<file path="src/rtl/dma_line_ctrl.sv">
// dma_line_ctrl: disk-to-main-memory DMA engine, one line per disk read / memory write pair.
module dma_line_ctrl #(
    parameter int unsigned LINE_BYTES = 32,
    parameter int unsigned MEM_AW     = 15
) (
    input  logic                    clk,
    input  logic                    rst_n,
    input  logic                    reg_wr_en,
    input  logic                    reg_rd_en,
    input  logic [3:0]              reg_addr,
    input  logic [31:0]             reg_wdata,
    output logic [31:0]             reg_rdata,
    output logic                    disk_rd_req,
    output logic [31:0]             disk_addr,
    input  logic                    disk_rd_ack,
    input  logic [LINE_BYTES*8-1:0] disk_rdata,
    output logic                    mem_wr_req,
    output logic [MEM_AW-1:0]       mem_addr,
    output logic [LINE_BYTES*8-1:0] mem_wdata,
    input  logic                    mem_wr_ack,
    output logic                    dma_busy,
    output logic                    dma_done_irq
);
    localparam int unsigned       LW             = LINE_BYTES * 8;
    localparam logic [31:0]       DISK_LINE_MASK = ~32'(LINE_BYTES - 1);
    localparam logic [MEM_AW-1:0] MEM_LINE_MASK  = ~MEM_AW'(LINE_BYTES - 1);

    typedef enum logic [1:0] {S_IDLE, S_DISK_RD, S_MEM_WR, S_DONE} state_t;

    state_t            r_state;
    state_t            w_state_nxt;
    logic [31:0]       r_disk_addr;
    logic [MEM_AW-1:0] r_mem_addr;
    logic [15:0]       r_tsize;
    logic              r_done;
    logic [31:0]       r_cur_disk;
    logic [MEM_AW-1:0] r_cur_mem;
    logic [11:0]       r_lines;
    logic [LW-1:0]     r_buf;
    logic [31:0]       r_rdata;

    logic              w_idle;
    logic              w_start;
    logic              w_disk_fire;
    logic              w_mem_fire;
    logic [16:0]       w_tsize_round;
    logic [11:0]       w_lines_init;

    assign w_idle        = (r_state == S_IDLE);
    assign w_start       = reg_wr_en && (reg_addr == 4'hC) && reg_wdata[0] && w_idle && (r_tsize != '0);
    assign w_tsize_round = {1'b0, r_tsize} + 17'(LINE_BYTES - 1);
    assign w_lines_init  = 12'(w_tsize_round >> $clog2(LINE_BYTES));

    assign disk_addr = r_cur_disk;
    assign mem_addr  = r_cur_mem;
    assign mem_wdata = r_buf;
    assign reg_rdata = r_rdata;

    // State register.
    always_ff @(posedge clk or negedge rst_n) begin
        if (!rst_n) r_state <= S_IDLE;
        else        r_state <= w_state_nxt;
    end

    // Next-state logic and state-decoded outputs.
    always_comb begin
        w_state_nxt  = r_state;
        disk_rd_req  = 1'b0;
        mem_wr_req   = 1'b0;
        dma_busy     = 1'b1;
        dma_done_irq = 1'b0;
        w_disk_fire  = 1'b0;
        w_mem_fire   = 1'b0;
        case (r_state)
            S_IDLE: begin
                dma_busy = 1'b0;
                if (w_start) w_state_nxt = S_DISK_RD;
            end
            S_DISK_RD: begin
                disk_rd_req = 1'b1;
                w_disk_fire = disk_rd_ack;
                if (disk_rd_ack) w_state_nxt = S_MEM_WR;
            end
            S_MEM_WR: begin
                mem_wr_req = 1'b1;
                w_mem_fire = mem_wr_ack;
                if (mem_wr_ack) w_state_nxt = (r_lines == 12'd1) ? S_DONE : S_DISK_RD;
            end
            S_DONE: begin
                dma_done_irq = 1'b1;
                w_state_nxt  = S_IDLE;
            end
            default: w_state_nxt = S_IDLE;
        endcase
    end

    // Programming registers; writes are only accepted while idle.
    always_ff @(posedge clk or negedge rst_n) begin
        if (!rst_n) begin
            r_disk_addr <= '0;
            r_mem_addr  <= '0;
            r_tsize     <= '0;
            r_done      <= 1'b0;
        end else begin
            if (reg_wr_en && w_idle) begin
                case (reg_addr)
                    4'h0:    r_disk_addr <= reg_wdata;
                    4'h4:    r_mem_addr  <= reg_wdata[MEM_AW-1:0];
                    4'h8:    r_tsize     <= reg_wdata[15:0];
                    default: ;
                endcase
            end
            if (w_start)                 r_done <= 1'b0;
            else if (r_state == S_DONE)  r_done <= 1'b1;
        end
    end

    // Transfer datapath: running addresses, remaining line count and line buffer.
    always_ff @(posedge clk or negedge rst_n) begin
        if (!rst_n) begin
            r_cur_disk <= '0;
            r_cur_mem  <= '0;
            r_lines    <= '0;
            r_buf      <= '0;
        end else begin
            if (w_start) begin
                r_cur_disk <= r_disk_addr & DISK_LINE_MASK;
                r_cur_mem  <= r_mem_addr & MEM_LINE_MASK;
                r_lines    <= w_lines_init;
            end
            if (w_disk_fire) r_buf <= disk_rdata;
            if (w_mem_fire) begin
                r_lines    <= r_lines - 12'd1;
                r_cur_disk <= r_cur_disk + 32'(LINE_BYTES);
                r_cur_mem  <= r_cur_mem + MEM_AW'(LINE_BYTES);
            end
        end
    end

    // Registered read port; holds its value when no read is requested.
    always_ff @(posedge clk or negedge rst_n) begin
        if (!rst_n) begin
            r_rdata <= '0;
        end else if (reg_rd_en) begin
            case (reg_addr)
                4'h0:    r_rdata <= r_disk_addr;
                4'h4:    r_rdata <= 32'(r_mem_addr);
                4'h8:    r_rdata <= {16'h0, r_tsize};
                4'hC:    r_rdata <= {30'h0, r_done, dma_busy};
                default: r_rdata <= '0;
            endcase
        end
    end

endmodule

</file>
<file path="config.mk">
export PLATFORM = ihp-sg13g2
export DESIGN_NAME = dma_line_ctrl
export DESIGN_NICKNAME = d
export VERILOG_FILES = /design/src/rtl/dma_line_ctrl.sv
export SDC_FILE = /design/constraint.sdc
export NUM_CORES = 1
export LEC_CHECK = 0
export BUFFER_PORTS_ARGS = -buffer_cell sg13g2_buf_4
export CAP_MARGIN = 20
export CORE_MARGIN = 24
export CORE_UTILIZATION = 51
export DETAILED_ROUTE_END_ITERATION = 7
export PLACE_DENSITY_LB_ADDON = 0.3
export REMOVE_ABC_BUFFERS = 1
export SLEW_MARGIN = 15
export SYNTH_ARGS = -nofsm -noshare
export SYNTH_HDL_FRONTEND = slang
export SYNTH_SLANG_ARGS = --single-unit
</file>
<file path="constraint.sdc">
create_clock -name clk -period 1.45 [get_ports clk]
set_input_delay 0.29 -clock clk [delete_from_list [all_inputs] [get_ports clk]]
set_output_delay 0.29 -clock clk [all_outputs]
set_load 0.05 [all_outputs]
</file>
-- Word-level counts from Yosys, hierarchy flattened
Cells that the tools add are included.
- latch bits: 0
- memories: 0
- bits in writable memories: 0
- memory bits (read-only): 0
- flip-flop bits (word level): 413
- input bits: 298
- reduce and logical (&&, ||, !) cells: 14
- mux-type cells: 20
- multiply operators: 0
- shift-type cells: 0
- bitwise operators: 0
- equal/unequal tests: 10
- divide/modulo/power cells: 0
- add/sub/neg operators: 4
- $lt $le $gt $ge: 0
- operators by type and width (kind ; count):
    $pmux 32 s4 ; 1
    $mux 32 ; 2
    $add 32x6->32 const B ; 1
    $mux 15 ; 2
    $mux 12 ; 2
    $add 16x5->17 const B ; 1
    $reduce_bool 16->1 ; 1
    $add 15x6->15 const B ; 1
    $eq 12x1->1 const B ; 1
    $sub 12x1->12 const B ; 1
    $eq 4x4->1 const B ; 2
    $mux 1 ; 8
    $mux 2 ; 4
    $pmux 2 s4 ; 1
    $reduce_and 2->1 ; 3
    $logic_and 1x1->1 ; 5
    $eq 2x2->1 const B ; 2
    $eq 4x3->1 const B ; 1
    $logic_not 4->1 ; 1
    $ne 2x2->1 const B ; 2
    $reduce_bool 2->1 ; 2
    $reduce_and 3->1 ; 1
    $eq 2x1->1 const B ; 1
    $logic_not 2->1 ; 1
    $ne 2x1->1 const B ; 1

-- Logic depth before layout (Yosys ltp)
Gate-level depths: netlist of the first run.
- depth in word-level cells: 7
- mapped depth: 9
- gate-level depth less buffers: 5

-- Worst setup path after synthesis of the first run
No wires, ideal clock.
- path type: reg-to-reg
- start: register r_state[0]
- end: register r_buf[216] (netlist: mem_wdata[216])
- path slack: -0.034 ns
- clock period less this slack: 1.484 ns
- buffers on the path: 3
- data required time: 1.327 ns
- arrival time: 1.361 ns
- stages on the path, launching flop included: 7
- path through: dfrbpq_1 -> nor2b_1 -> and2_1 -> buf_1 -> buf_2 -> buf_2 -> mux2_1
- longest elaborated chain between the ends: 2
- ends and longest elaborated chain (what ; RTL line ; text):
    from (decl) ; 30 ; state_t r_state;
    from (signal assigned) ; 62 ; else r_state <= w_state_nxt;
    $eq 2x1->1 ; 74 ; case (r_state)
    $mux 1 ; 74 ;
    to (signal assigned) ; 131 ; if (w_disk_fire) r_buf <= disk_rdata;
    to (decl) ; 39 ; logic [LW-1:0] r_buf;
Every way passes these cells.
A chain may end at the register's enable or synchronous reset.

-- Worst setup path after layout of the first run
- start: register r_tsize[2]
- end: register r_cur_disk[22] (netlist: disk_addr[22])
- longest elaborated chain between the ends: 3
- ends and longest elaborated chain (what ; RTL line ; text):
    from (decl) ; 34 ; logic [15:0] r_tsize;
    from (signal assigned) ; 109 ; 4'h8: r_tsize <= reg_wdata[15:0];
    $reduce_bool 16->1 ; 50 ; assign w_start = reg_wr_en && (reg_addr == 4'hC) && reg_wdata[0] && w_idle && (r_tsize != '0);
    $logic_and 1x1->1 ; 50 ;
    $reduce_bool 2->1 (no line) ; -- ;
    to (signal assigned) ; 127 ; r_cur_disk <= r_disk_addr & DISK_LINE_MASK;
    to (signal assigned) ; 134 ; r_cur_disk <= r_cur_disk + 32'(LINE_BYTES);
    to (decl) ; 36 ; logic [31:0] r_cur_disk;
Every way passes these cells.

==> impl.org, run 1 <==
** Setup path
- Maximum cell stage delay along the critical path :: 0.29 ns
- Crit path top cell by count :: buf_1
- Startpoint type of the worst setup path :: register
- Arrival time worst endpoint :: 1.58 ns
- STA classifies the critical path endpoint as a register.
- Required time reported for the critical path endpoint :: 1.65 ns
- Slowest library cell on the worst path :: or4_1
- Together, buffers and inverters on the worst path number 2.
- Walking the worst path, the cells encountered are nor3_2, nand2_2, or4_1, buf_1, a21oi_2, buf_1, a221oi_1.
- By startpoint and endpoint, the worst setup path is classified as reg -> reg.
- The cell family contributing the most delay on the critical path is simple AND/OR/NAND/NOR gates.
- Along the worst path, the maximum fanout reaches 5.

** Logic synthesis
- For this run, the number of Yosys warnings is 1.
- Basic-gate share of the synthesized area counting and, or, nand and nor cells :: 0.08062
- Dividing the synthesized area by the synthesized cell count gives 23.52 µm².
- In this run the cell area of the synthesized design comes to 31,400 µm².
- The portion of synthesized area spent on multiplexers is 0.1885.
- Number of synthesized register bits :: 403
- Synth Instances :: 1,335
- Leading post-synthesis cells by instance count :: dfrbpq_1 (403), mux2_1 (322), inv_1 (78), o21ai_1 (59), buf_2 (55)
- Leading post-synthesis cells by cell area :: dfrbpq_1 (63%), mux2_1 (19%), a221oi_1 (1.8%)
- Sequential-to-total area share from yosys stat :: 0.6288
- Of the total synthesized cell area, the portion taken by XOR and XNOR cells is 0.003699.
- Most instantiated flip-flop cell in the synthesis netlist :: dfrbpq_1
- Dominant cell type by area after synthesis :: dfrbpq_1
- Synth top area share :: 0.6288
- The share of the synthesized area in compound gates (AO/OA/AOI/OAI) is 0.05290.
- Synth cell types :: 37
- By area, the combinational part of the netlist is dominated by multiplexers.
- Most used standard cell by instance count after synthesis :: dfrbpq_1

** Clock network
- The tree is rooted in a buf_8.
- TritonCTS built the clock tree.
- CTS H-tree lvls :: 3
- The tree built by TritonCTS fans out to 403 sinks.
- Buffer levels on the longest clock path :: 3
- The clock reaches the later pin of the worst-skew pair after 0.34 ns.
- Post-cts hold buffer count :: 0
- Buffers inserted during clock tree synthesis total 60.
- Clock input transition at the sequential cells of the worst setup and hold paths :: 0.03 ns

** Drt
- Routed via count :: 14,063
- Using the TritonRoute via totals, the vias-per-cell ratio works out to 6.430.
- After detailed routing, the number of remaining DRC violations is 0.
- Violation count after the first detailed-route iteration :: 850
- Total wire length :: 91.30 mm
- After detailed routing, the average wire length per cell comes to 41.74 µm.
- The first TritonRoute pass finished after 5 iterations.
- Count of nets left with antenna violations after detail routing :: 0

** Power and ir drop
- Summed over all cells, the static leakage comes to 1411 nW.
- The internal portion of the total power is 34.86 mW.
- For this design the ratio of total power to cell area is 1136 nW/µm².
- Across the VDD grid, the largest voltage drop is 28.98 mV.
- For this design the total switching power over the nets is 16.11 mW.
- Of the total power, registers draw 0.464.
- Clock share of power :: 0.185
- The share of total power dissipated in combinational logic is 0.351.
- Net switching share of the total power :: 0.3160

** Floorplan
- Total number of tap cells :: 0
- Die boundary height :: 296.1 µm
- Std-Cell Rows :: 64
- Horizontal extent of the die :: 296.1 µm
- In this run the count of I/O pins placed on the die edge is 637.
- Core Region :: 59,920 µm²
- Full die area :: 87,680 µm²
- Initial cell density of the core :: 0.5240

** Timing
- Max-fanout violation count :: 0
- Setup violators final :: 0
- Of the available clock period, the critical path in the final layout requires 0.9543.
- Max-slew violation total from the final report :: 0
- Transition time at the pin with the least slew margin :: 0.2807 ns
- Max Freq :: 0.7227 GHz
- Clock tree skew after final layout :: 0.008018 ns
- Setup slack on the critical path of the routed design comes to 0.06632 ns.
- Setup repair after global routing could not meet its margin everywhere.
- Period minus WS final :: 1.384 ns
- Worst max-slew margin expressed relative to the limit :: 0.8880
- Hold Violations, Final :: 0

** GRT
- Total GRT Usage :: 0.1314
- First-pass GRT wire length :: 129.4 mm
- Summed over all layers, the global routing overflow is 0.
- Initial antenna violation count :: 0
- The via count of the first global-routing pass came to 14,451.
- Maximum number of pins on one net before global-route repair :: 9

** Layout
- 0 antenna diodes ended up in the layout.
- After routing the design area is 44,870 µm².
- Area Growth Syn to Fin :: 42.91%
- For this run, the number of standard cells in the final layout without fillers is 2,187.
- Util after Layout :: 0.7488
- Number of nets at the end of the flow :: 2,481
- Of the cells placed in the final design, the portion with a size suffix greater than 1 is 0.3672.

** Placement
- Cell count after placement :: 2,101
- Once placement finished, the instance area stood at 41,890 µm².
- At the end of routability-driven placement, the weighted congestion stood at 0.6548.
- HPWL reported at the end of detailed placement :: 75.00 mm
- Worst slack after detailed placement :: -0.03619 ns
- Port buffering added 626 buffers.

** Status
- Outcome :: completed

** Flow run
- Across the run, the number of max-cap violations was 0.

** Min path
- Class of the tightest hold or removal check :: in -> reg
-- what timing repair did --
action	4_1_cts	5_1_grt
setup endpoints to repair	1	32
setup buffers	0	20
resized for setup	1	8
pin swaps	0	10
-- tightest hold or removal path: stages --
cell and delay, ns:
buf_4 0.06, nand2_1 0.03, o21ai_1 0.04
-- layout by cell type, fill, tap and decap left out, types with 13 or more instances in the layout --
| cell | instances |
|---|---|
| and2_1 | 14 |
| nand3_1 | 34 |
| buf_4 | 646 |
| buf_16 | 57 |
| buf_8 | 31 |
| nor2_1 | 30 |
| inv_1 | 78 |
| nor3_1 | 26 |
| nor4_1 | 15 |
| nand2_1 | 48 |
| nand4_1 | 26 |
| dfrbpq_1 | 403 |
| a21oi_1 | 13 |
| a22oi_1 | 30 |
| o21ai_1 | 59 |
| a221oi_1 | 38 |
| buf_2 | 53 |
| mux2_1 | 322 |
| buf_1 | 166 |
-- worst paths after layout --
check | slack [ns] | cells after the start | to | start
max | 0.07 | 7 | disk_addr[22] | r_tsize[2]
min | 0.12 | 3 | r_mem_addr[10] | reg_wdata[10]
max reg2reg | 0.07 | 7 | disk_addr[22] | r_tsize[2]
min reg2reg | 0.30 | 2 | reg_rdata[3] | reg_rdata[3]
max in group asynchronous | 0.66 | 4 | mem_wdata[117] | rst_n
min in group asynchronous | 0.32 | 2 | mem_wdata[140] | rst_n
-- routing by layer --
| metal | global-route usage | vias up | wire length, µm |
|---|---|---|---|
| Metal1 | - | 6786 | - |
| Metal3 | 0.2050 | 399 | 39850 |
| Metal4 | 0.001402 | 8 | 2242 |
| Metal2 | 0.3323 | 6870 | 49130 |
| Metal5 | 0 | - | 71 |
-- flip-flops by register name (all words and copies together), names as in the netlist --
signal and count:
r_mem_addr 15, r_disk_addr 32, disk_addr 27, r_state 2, reg_rdata 32, r_lines 12
mem_wdata 256, r_tsize 16, mem_addr 10, r_done 1
-- final cells by class --
cell class | count | area (µm²)
sequential | 403 | 19740
fill | 2247 | 15050
clock buffer | 66 | 2798
inverter | 79 | 431.8
timing repair buffer | 887 | 11580
multi-input combinational | 742 | 10240
tie | 10 | 72.58
-- cell families (layout without fill, tap and decap cells) --
| family | after synthesis | after routing |
|---|---|---|
| DFF | 403 | 403 |
| muxes | 324 | 324 |
| and+or+nand+nor | 260 | 260 |
| buffers and inverters | 189 | 1032 |
| AOI/OAI and AO/OA | 150 | 150 |
| xor gates and xnor gates | 8 | 8 |
| other | 1 | 10 |
-- power groups by stage --
stage | Clock (mW) | Sequential [mW] | Combinational (mW)
after floorplan | 0 | 29.5 | 5.12
final | 9.44 | 23.7 | 17.9
after global routing | 9.83 | 24.0 | 18.6
after CTS | 9.42 | 23.6 | 17.9
after global placement | 0 | 23.5 | 17.5
after detailed placement | 0 | 23.7 | 17.7
-- per-stage QoR --
stage / hold slack, ns / TNS (ns) / power [mW]
after CTS: 0.08645 / 0 / 50.93
after global routing: 0.08948 / -0.1331 / 52.40
after global placement: 0.2843 / -0.03577 / 41.09
after detailed placement: 0.2895 / -0.1586 / 41.41
after floorplan: 0.2818 / -1002.30 / 34.58
final: 0.1196 / 0 / 50.97
Power figures use the tool's default switching activity.
==> inputs of run 2 (changes only) <==
Settings changed: ABC_AREA set to 1.
==> impl.org, run 2 <==
** Status
- The flow ran to the end, but the final reports show violations.
- The final reports fail on negative setup slack.

** Logic synthesis
- The most common cell in the synthesized netlist is dfrbpq_1.
- Leading post-synthesis cells by cell area :: dfrbpq_1 (65%), mux2_1 (17%), o21ai_1 (2.0%)
- Synth cell types :: 27 (-27%)
- For this run, the leading register cell type out of synthesis is dfrbpq_1.
- Number of warnings printed during yosys synthesis :: 1 (unchanged)
- The post-synthesis instance area was 30,210 µm² (-3.8%).
- Sequential-to-total area share from yosys stat :: 0.6536 (+0.02472)
- Synth Instances :: 1,330 (-0.37%)
- Dominant cell type by area after synthesis :: dfrbpq_1
- By count the netlist is led by dfrbpq_1 (403), mux2_1 (283), inv_1 (110), nand2_1 (80), buf_1 (76).
- The count of state elements after synthesis is 403 (unchanged).
- The area share of the largest cell type after synthesis is 0.6536 (+0.02472).
- The average cell area after synthesis came to 22.71 µm² (-3.4%).

** Setup path
- The depth of the worst register-to-register path came to 13 (+6).
- The critical path required time came to 1.67 ns (+0.02 ns).
- Stages on the worst setup path :: 13 (+6)
- The largest individual stage delay along the critical path comes from the cell dfrbpq_1.
- Maximum cell stage delay along the critical path :: 0.18 ns (-0.11 ns)
- Critical setup path kind :: reg -> reg
- Largest fanout on the critical path :: 4 (-1)
- Startpoint type of the worst setup path :: register
- Count of buffering cells on the critical path with inverters included :: 2 (unchanged)
- The data arrival time of the critical path was 1.90 ns (+0.32 ns).
- Cells along the critical path :: nand3_1, nor3_2, nand4_1, buf_2, nor3_2, nand4_1, nor3_2, buf_2, nand3_1, nand2b_2, nand2_2, nand2_2, nand2_2
- STA classifies the critical path endpoint as a register.
- The kind of cell with the highest combined delay along the critical path is simple AND/OR/NAND/NOR gates.

** Power and ir drop
- The internal cell power came to 31.19 mW (-11%).
- Leakage power of the design :: 1281 nW (-9.2%)
- The net switching power figure is 12.73 mW (-21%).
- The sequential group share of total power is 0.488 (+0.024).
- Total power :: 43.91 mW (-14%)
- The switching part of the total was 0.2898 (-0.02618).
- Power density over the cells :: 976.5 nW/µm² (-14%)
- The power share of the combinational group was 0.299 (-0.052).
- The maximum ir drop on the vdd rail was 18.20 mV (-37%).
- The share of power burned in the clock network came to 0.213 (+0.028).

** Layout
- Number of nets at the end of the flow :: 2,589 (+4.4%)
- Total area of multi-input combinational cells :: 9428 µm² (-8.0%)
- Util after Layout :: 0.7760 (+0.02717)
- The diode insertion count for antenna repair came to 0 (unchanged).
- Compared with the post-synthesis result, the final layout area differs by 48.86%.
- In the layout the commonest cells are buf_4 (631), dfrbpq_1 (397), mux2_1 (283), buf_1 (248), inv_1 (99).
- The final design area excluding fillers came to 44,970 µm² (+0.23%).
- The final cell count without fillers came to 2,295 (+4.9%).
- The number of fillers in the final layout is 2,141 (-4.7%).
- The library cell used most frequently in the layout, excluding fill and tap cells, is buf_4.
- Share of layout cells above drive strength 1 :: 0.3712 (+0.004072)
- Number of flip-flops under the largest register name :: 256 (unchanged)
- The combined flip-flop and latch cell area is 19,750 µm² (about the same).

** Timing
- Max-slew violation total from the final report :: 0 (unchanged)
- Transition time at the pin with the least slew margin :: 0.2567 ns (-0.02404 ns)
- The hold violation total from the final report is 0 (unchanged).
- The final period demand of the worst path was 1.685 ns (+0.3017 ns).
- The maximum achievable frequency was 0.5934 GHz (-18%).
- Unrepaired setup endpoints after global routing :: yes
- The final clock period utilization by the worst path came to 1.162 (+0.2080).
- Clock tree skew after final layout :: 0.009075 ns (+0.001056 ns)
- PnR worst setup slack :: -0.2353 ns (-0.3017 ns)
- Setup violators final :: 20 (+20)
- Worst hold slack :: 0.1281 ns (+0.008552 ns)
- The number of max-fanout violations in the final report came to 0 (unchanged).
- The max-slew headroom at the worst pin was 0.8976 (+0.009590).

** Clock network
- Worst-skew pair later-pin latency :: 0.34 ns (about the same)
- The clock transition at the register clock pins on the worst setup and hold paths after CTS is 0.03 ns (about the same).
- The root buffer cell chosen for the clock tree is buf_8.
- CTS buffer count :: 60 (unchanged)
- TritonCTS built the clock tree.
- The total number of H-tree levels came to 3 (unchanged).
- Buffer levels on the longest clock path :: 3 (unchanged)
- Clock tree sinks :: 403 (unchanged)

** GRT
- The initial antenna violation count was 0 (unchanged).
- Remaining global-route overflow :: 0 (unchanged)
- Maximum number of pins on one net before global-route repair :: 9 (unchanged)
- The all-layer global routing usage was 0.1356 (+0.004131).
- Vias in the first global route :: 14,401 (-0.35%)
- First-pass GRT wire length :: 126.9 mm (-2.0%)

** Drt
- Top sig layer :: Metal5
- The Metal4 wirelength from detailed routing is 3.267 mm (+46%).
- The number of detailed-routing iterations run before antenna repair was 5 (unchanged).
- Violation count after the first detailed-route iteration :: 1,140 (+34%)
- DR WL/cell :: 39.88 µm (-4.5%)
- The wire length reported by the detailed router is 91.53 mm (+0.25%).
- Vias per inst :: 6.119 (-4.8%)
- The number of design rule violations left after detail routing is 0 (unchanged).
- Routed via count :: 14,042 (-0.15%)
- Metal2 Routed Length :: 47.30 mm (-3.7%)
- The total length of routed Metal3 wires came to 40.94 mm (+2.8%).
- The residual antenna-violating net count after detailed routing came to 0 (unchanged).

** Floorplan
- The starting density of the core came to 0.5213 (-0.002709).
- The well tap count was 0 (unchanged).
- Die boundary height :: 291.4 µm (-1.6%)
- The top-level port count came to 637 (unchanged).
- Full die area :: 84,900 µm² (-3.2%)
- Core Region :: 57,950 µm² (-3.3%)
- The row count was 63 (-1.6%).
- Horizontal extent of the die :: 291.4 µm (-1.6%)

** Placement
- HPWL reported at the end of detailed placement :: 75.74 mm (+0.98%)
- The count of port buffers added during placement was 626 (unchanged).
- Cell count after placement :: 2,190 (+4.2%)
- The area after detailed placement came to 41,620 µm² (-0.65%).
- Routability congestion estimate :: 0.6510 (-0.58%)

** Min path
- The number of cells traversed by the worst hold path is 3 (unchanged).
- Class of the tightest hold or removal check :: in -> reg

** Flow run
- Max-cap check violation count :: 0 (unchanged)
run 2: metrics by stage:
| stage | worst slack [ns] | TNS, ns |
|---|---|---|
| finish | -0.2353 | -2.759 |
| global route | -0.3548 | -5.658 |
| CTS | -0.1703 | -1.772 |
| detailed placement | -0.2704 | -6.698 |
| global placement | -0.1561 | -1.229 |
| floorplan | -5.530 | -1498.06 |
run 2: logic make-up after synthesis:
| kind of cell | count (synthesis) | share of synthesized area |
|---|---|---|
| muxes | 283 | 0.1700 |
| and+or+nand+nor | 243 | 0.06661 |
| other | 1 | 0.0002403 |
| DFF | 403 | 0.6536 |
| buffers and inverters | 191 | 0.03958 |
| xor gates and xnor gates | 7 | 0.003364 |
| AOI/OAI and AO/OA | 202 | 0.06667 |
run 2: worst register-to-register path: cells and delay by family (launching register included):
family | cells | stage delay, ns
simple gates | 11 | 1.15
buf+inv | 2 | 0.24
flops | 1 | 0.18
run 2: path summary, 6_finish.rpt:
check / startpoint / slack, ns / to
hold / removal: reg_wdata[18] / 0.13 / r_disk_addr[18]
min in group asynchronous: rst_n / 0.23 / mem_wdata[132]
hold reg to reg: reg_rdata[29] / 0.29 / reg_rdata[29]
setup reg to reg: disk_addr[5] / -0.24 / disk_addr[28]
setup / recovery: disk_addr[5] / -0.24 / disk_addr[28]
max in group asynchronous: rst_n / 0.55 / mem_wdata[238]
run 2: power by group through the flow:
stage / sequential [mW] / combinational (mW) / clock [mW]
after global routing: 21.7 / 13.6 / 9.72
after global placement: 21.3 / 12.8 / 0
after detailed placement: 21.5 / 12.9 / 0
final: 21.4 / 13.1 / 9.34
after floorplan: 26.0 / 2.37 / 0
after CTS: 21.4 / 13.1 / 9.34
run 2: area by class of cell:
cell class	count	area share
Sequential cell	403	0.4392
Timing Repair Buffer	971	0.2735
Multi-Input combinational cell	735	0.2096
Clock buffer	66	0.06221
Inverter	110	0.01376
Tie cell	10	0.001614
run 2: routing by layer:
metal	GRT usage	up-vias
Metal1	-	6865
Metal2	0.3325	6761
Metal3	0.2163	414
Metal4	0.005658	2
Metal5	0	-
run 2: repair_timing:
| action | in CTS | in global routing |
|---|---|---|
| setup buffers | 19 | 29 |
| hold buffers | 0 | 0 |
| setup endpoints to repair | 56 | 90 |
| resized for setup | 19 | 57 |
| pin swaps | 5 | 24 |
